**src/rtl/uart_gram_tx.sv**
```systemverilog
// uart_gram_tx: reads GRAM character cells and sends each as an 8N1 char/addr-lo/addr-hi frame
module uart_gram_tx #(
  parameter int clk_hz = 50_000_000,
  parameter int bps = 115_200,
  parameter int CLKS_PER_BIT = clk_hz / bps
) (
  input  logic        clk,
  input  logic        rst,
  input  logic        start,
  input  logic [11:0] start_address,
  input  logic [12:0] count,
  output logic [11:0] gram_read_address,
  output logic        gram_read_enable,
  input  logic [6:0]  gram_read_data,
  output logic        txd,
  output logic        busy,
  output logic        done
);
  localparam int CW = CLKS_PER_BIT > 1 ? $clog2(CLKS_PER_BIT) : 1;
  typedef enum logic [2:0] {IDLE, READ, WAIT, LOAD, SEND, NEXT} state_t;
  state_t state;
  logic [11:0] addr;
  logic [12:0] remaining;
  logic [CW-1:0] baud;
  logic [3:0] bit_idx;
  logic [1:0] byte_idx;
  logic [6:0] char_q;
  logic [23:0] frame;
  // Sequencer: fetch a cell, build its 3-byte frame, shift it out LSB first, advance
  always_ff @(posedge clk) begin
    if (rst) begin
      state <= IDLE;
      addr <= '0;
      remaining <= '0;
      baud <= '0;
      bit_idx <= '0;
      byte_idx <= '0;
      char_q <= '0;
      frame <= '0;
      gram_read_address <= '0;
      gram_read_enable <= 1'b0;
      txd <= 1'b1;
      busy <= 1'b0;
      done <= 1'b0;
    end else begin
      done <= 1'b0;
      gram_read_enable <= 1'b0;
      case (state)
        IDLE: if (start) begin
          if (count != '0) begin
            addr <= start_address;
            remaining <= count;
            busy <= 1'b1;
            gram_read_address <= start_address;
            gram_read_enable <= 1'b1;
            state <= READ;
          end else done <= 1'b1;
        end
        READ: state <= WAIT;
        // read data is only valid in the cycle after the strobe, so capture it here
        WAIT: begin
          char_q <= gram_read_data;
          state <= LOAD;
        end
        LOAD: begin
          frame <= {4'b0, addr[11:8], addr[7:0], 1'b0, char_q};
          byte_idx <= '0;
          bit_idx <= '0;
          baud <= '0;
          txd <= 1'b0;
          state <= SEND;
        end
        SEND: if (baud == CW'(CLKS_PER_BIT - 1)) begin
          baud <= '0;
          if (bit_idx == 4'd9) begin
            if (byte_idx == 2'd2) state <= NEXT;
            else begin
              byte_idx <= byte_idx + 1'b1;
              frame <= {8'b0, frame[23:8]};
              bit_idx <= '0;
              txd <= 1'b0;
            end
          end else begin
            bit_idx <= bit_idx + 1'b1;
            txd <= bit_idx == 4'd8 ? 1'b1 : frame[bit_idx[2:0]];
          end
        end else baud <= baud + 1'b1;
        NEXT: begin
          remaining <= remaining - 1'b1;
          addr <= addr + 1'b1;
          if (remaining == 13'd1) begin
            done <= 1'b1;
            busy <= 1'b0;
            state <= IDLE;
          end else begin
            gram_read_address <= addr + 1'b1;
            gram_read_enable <= 1'b1;
            state <= READ;
          end
        end
        default: state <= IDLE;
      endcase
    end
  end
endmodule

```
**config.mk**
```make
export PLATFORM = ihp-sg13g2
export DESIGN_NAME = uart_gram_tx
export DESIGN_NICKNAME = d
export VERILOG_FILES = /design/src/rtl/uart_gram_tx.sv
export SDC_FILE = /design/constraint.sdc
export NUM_CORES = 1
export LEC_CHECK = 0
export BUFFER_PORTS_ARGS = -buffer_cell sg13g2_buf_2
export CORE_ASPECT_RATIO = 0.5
export CORE_MARGIN = 18
export CORE_UTILIZATION = 40
export CTS_CLUSTER_SIZE = 5
export DETAILED_ROUTE_END_ITERATION = 10
export HOLD_SLACK_MARGIN = 0.05
export SETUP_SLACK_MARGIN = 0.3
export SLEW_MARGIN = 10
export SYNTH_ARGS = -nofsm -noshare
export SYNTH_HDL_FRONTEND = slang
export SYNTH_SLANG_ARGS = --single-unit
```
**constraint.sdc**
```tcl
create_clock -name clk -period 1.5 [get_ports clk]
set_input_delay 0.3 -clock clk [delete_from_list [all_inputs] [get_ports clk]]
set_output_delay 0.3 -clock clk [all_outputs]
set_load 0.01 [all_outputs]
```
==> Word level (Yosys, flattened, before mapping) <==
Cells that the tools add are included.
{ "op_classes": {"eq_ne": 19, "bitwise_logic": 0, "mul": 0, "reduce_logical": 10, "mux": 48, "order_cmp": 1, "addsub": 5, "shifts": 0, "div_mod_pow": 0} }
{ "ops": {"columns": ["cell", "n"], "rows": [
  ["$mux 24", 3],
  ["$pmux 12 s2", 2],
  ["$pmux 24 s2", 1],
  ["$mux 12", 3],
  ["$mux 13", 2],
  ["$pmux 13 s2", 1],
  ["$pmux 3 s6", 1],
  ["$pmux 9 s2", 1],
  ["$ne 2x2->1 const B", 8],
  ["$mux 1", 15],
  ["$mux 3", 5],
  ["$eq 13x1->1 const B", 1],
  ["$reduce_bool 13->1", 1],
  ["$sub 13x1->13 const B", 1],
  ["$add 12x1->12 const B", 1],
  ["$mux 4", 3],
  ["$reduce_and 4->1", 3],
  ["$add 9x1->9 const B", 1],
  ["$eq 9x9->1 const B", 1],
  ["$mux 9", 1],
  ["$eq 4x4->1 const B", 2],
  ["$pmux 1 s2", 4],
  ["$pmux 4 s2", 1],
  ["$eq 3x2->1 const B", 2],
  ["other kinds (14)", 19]
]} }
{ "totals": {"in_bits": 35, "ram_bits": 0, "rom_bits": 0, "latch_bits": 0, "register_bits": 90, "n_memories": 0} }

==> Longest topological paths before layout <==
{ "logic_depth": {"word_depth": 6, "ltp_mapped": 10} }

==> Worst setup path after synthesis <==
OpenSTA, ideal clock, no wires.
{ "synth_timing": {"path_type": "input -> register", "start": "in count[1]", "end": "reg addr[7]", "setup_slack_ns": 0.199, "arrival_time_ns": 1.174, "t_required_ns": 1.373, "n_path_buf": 2, "cell_stages": 8, "setup_ns": 0.127, "path_cell_list": "nor4_2 > nand4_1 > and2_1 > buf_4 > nor2_2 > buf_8 > nand3b_1 > o21ai_1"} }
{ "synth_via": {"elab_chain_len": 3} }
{ "synth_lines": {"columns": ["element", "line_no", "rtl"], "rows": [
  ["from (decl)", "11", "input logic [12:0] count,"],
  ["$reduce_bool 13->1", "50", "if (count != '0) begin"],
  ["$ne 2x2->1 (no source line)", null, null],
  ["$reduce_and 3->1 (no source line)", null, null],
  ["to (signal assigned)", "51", "addr <= start_address;"],
  ["to (signal assigned)", "90", "addr <= addr + 1'b1;"],
  ["to (decl)", "22", "logic [11:0] addr;"]
]} }
Every way passes these cells.
A chain may end at the register's enable or synchronous reset.

==> Worst setup path after layout <==
{ "layout_timing": {"start": "reg baud[6]", "end": "reg frame[17]"} }
{ "layout_via": {"elab_chain_len": 3} }
{ "layout_lines": {"columns": ["element", "line_no", "rtl"], "rows": [
  ["from (decl)", "24", "logic [CW-1:0] baud;"],
  ["from (signal assigned)", "87", "end else baud <= baud + 1'b1;"],
  ["$eq 9x9->1", "73", "SEND: if (baud == CW'(CLKS_PER_BIT - 1)) begin"],
  ["$ne 2x2->1 (no source line)", null, null],
  ["$reduce_and 4->1 (no source line)", null, null],
  ["to (signal assigned)", "66", "frame <= {4'b0, addr[11:8], addr[7:0], 1'b0, char_q};"],
  ["to (signal assigned)", "79", "frame <= {8'b0, frame[23:8]};"],
  ["to (decl)", "28", "logic [23:0] frame;"]
]} }
Every way passes these cells.

==> summary.txt <==
Route
  – DRT iter0 DRCs: 231
  – Vias: 4347
  – Final WL: 17500 um
  – Vias per inst: 5.54
  – WL per Instance: 22.3 um
  – TritonRoute pass-1 iters: 4
  – DRC Markers: 0
  – Post-route antenna net violation count: 0

STA
  – Final hold vios: 0
  – Clk_skew: 0.00508 ns
  – RSZ-0062 raised after global routing: yes
  – Maximum clock rate: 780 MHz
  – Final WS setup: 0.218 ns
  – Min Tclk post-route: 1.28 ns
  – Total negative setup slack: 0 ns
  – Slew margin rel.: 0.918
  – Worst-Margin Slew: 0.205 ns
  – Final Slew Violations: 0
  – # setup viols final: 0
  – Final period utilization: 0.855
  – Max-fanout violation count: 1

Critical path
  – Crit-path max cell delay: 0.18 ns
  – FF-to-FF path depth: 9
  – CP Launch Type: flip-flop
  – Worst R2R Setup Slack: 0.22 ns
  – CP cell instances: nand3b_1 -> buf_1 -> nor4_2 -> a21oi_2 -> nor2_2 -> buf_1 -> nor2_2 -> buf_8 -> a21o_1
  – Critical path's slowest cell: dfrbpq_2
  – Crit end category: flip-flop
  – CP arrival: 1.46 ns
  – Data required time of the worst path: 1.68 ns
  – CP Max Fanout: 8
  – Crit path kind: flip-flop to flip-flop

Yosys
  – Syn Area/Cell: 16.2 um2
  – Synth unique cells: 37
  – Ranking of synthesized cells by area: dfrbpq_1 48%, a21oi_1 6.5%, mux2_1 4.8%, nand2_1 4.7%, o21ai_1 4.5%
  – Seq cells post-synth: 86
  – Yosys warns: 1
  – Seq/Total Area, Yosys: 0.480
  – Cell area after synthesis: 0.00878 mm2
  – Yosys top cell area share: 0.480
  – Synth Instances: 541
  – Most area-hungry cell type in the Yosys netlist: dfrbpq_1

Power and ir drop
  – Maximum VDD drop: 19.1 mV
  – Total chip power: 6.50 mW
  – PwrDens: 559 mW/mm2
  – Leak Pwr: 682 nW

Outcome
  – Status: complete, but fails checks
  – Failing checks: max-fanout violations

Clock network
  – Max Root-Sink Buffers: 2
  – H-tree levels: 4
  – Reg clk slew, reported paths: 0.03 ns
  – CTS tree: built
  – Later-pin clock latency in the skew report: 0.30 ns
  – CTS root buffer: buf_8
  – CTS Sinks: 86
  – TritonCTS Buffers: 17
  – Hold_buf cts: 0

Cells and area
  – Final net count: 811
  – Diodes inserted: 0
  – Fill count: 1169
  – Most common cell after layout, fill and taps aside: tiehi
  – Most frequent cells in the layout: 86 x tiehi, 81 x buf_1, 69 x buf_2
  – Area Growth Syn to Fin: 32.5%
  – Share of layout cells above drive strength 1: 0.237

GRT
  – Metal2 Use GR: 0.165
  – Pin count of the biggest net entering global routing: 17
  – Metal4 usage: 0.000651
  – Initial antenna violation count: 0
  – Grt peak-use layer: Metal2
  – Metal3 layer usage reported by global route: 0.104
  – First-pass GRT wire length: 26800 um
  – GRT Util Overall: 0.0654
  – Vias in the first global route: 4367
  – GRT overflow: 0

Placed design
  – PortBufs: 50
  – Hpwl dp: 12600 um
  – Final GP Congestion: 0.472
  – Pre-CTS setup slack: 0.0273 ns

Die
  – Die ar.: 0.0346 mm2
  – Tap cells: 0
  – Die X: 246 um
  – Core area: 0.0214 mm2
  – Starting Density: 0.411
  – IO Count: 51
  – Die height: 141 um
  – Std cell rows: 27

Flow run
  – Max-cap violation count: 0

Worst hold path
  – Min-delay worst type: primary input to flip-flop
  – Worst Hold Depth: 3
[kinds of logic after synthesis]
group	synth area share
buf+inv	0.0611
other cells	0.000826
simple gates	0.223
mux	0.0562
flops	0.480
xor+xnor	0.0281
compound gates	0.151
[path summary, 6_finish.rpt]
kind,startpoint,end
worst max-delay path,baud[6],frame[17]
worst min-delay path,gram_read_data[1],char_q[1]
worst max register to register,baud[6],frame[17]
worst min register to register,frame[4],frame[4]
[per-stage QoR]
stage / cells / util / hold WS (ns) / instance area (um2)
floorplan: 626 / - / 0.274 / 9430
detailed placement: 700 / 0.465 / 0.297 / 9940
CTS: 742 / 0.513 / 0.156 / 11000
finish: 784 / 0.545 / 0.178 / 11600
global route: 784 / 0.545 / 0.154 / 11600
global placement: 699 / 0.465 / 0.292 / 9930
[flip-flops by register name, summed over array words and instances (netlist names)]
name,count
byte_idx,2
txd,1
baud,9
char_q,7
gram_read_enable,1
frame,20
remaining,13
bit_idx,4
state,3
busy,1
addr,12
gram_read_address,12
done,1
[cell type report]
cell class / instances / area [um2] / share of cell area
Clock inverter: 10 / 54.4 / 0.00468
Inverter: 19 / 107 / 0.00920
Tie cell: 86 / 624 / 0.0536
Sequential cell: 86 / 4250 / 0.365
Clock buffer: 17 / 749 / 0.0644
Multi-Input combinational cell: 393 / 4170 / 0.358
Timing Repair Buffer: 173 / 1680 / 0.145
[synth_stat cells]
master / n
a21o_1: 11
a21oi_1: 63
a21oi_2: 2
a221oi_1: 6
a22oi_1: 9
and2_1: 11
and2_2: 1
and3_1: 4
and4_2: 1
buf_1: 18
buf_2: 15
buf_4: 5
buf_8: 4
dfrbpq_1: 86
inv_1: 19
mux2_1: 23
mux4_1: 2
nand2_1: 57
nand2_2: 11
nand2b_1: 4
nand2b_2: 1
nand3_1: 12
nand3b_1: 7
nand4_1: 6
nor2_1: 45
nor2_2: 4
nor2b_1: 16
nor3_1: 16
nor3_2: 3
nor4_1: 6
nor4_2: 4
o21ai_1: 44
or2_1: 5
or4_1: 2
tiehi: 1
xnor2_1: 13
xor2_1: 4
[routing by layer]
| layer | wire length (um) | up-vias |
|---|---|---|
| Metal3 | 7480 | 102 |
| Metal2 | 9430 | 1916 |
| Metal5 | 9 | - |
| Metal1 | - | 2327 |
| Metal4 | 542 | 2 |
[power by group]
group | internal [mW] | switching (mW)
Combinational | 0.375 | 0.399
Clock | 1.61 | 0.752
Sequential | 3.29 | 0.0723
Total | 5.28 | 1.22
[critical path, delay by kind of cell (launching register included)]
family | cells | cell delay (ns)
compound gates | 2 | 0.24
buf+inv | 3 | 0.29
flops | 1 | 0.18
simple gates | 4 | 0.43
[repair_timing]
action / CTS / global route
setup buffers: 15 / 42
endpoints found under the hold margin: 0 / 0
pin swaps: 9 / 53
resized for setup: 31 / 76
setup endpoints to repair: 63 / 69
gates cloned: 0 / 0
Note: power is estimated with default switching activity, not from simulation.
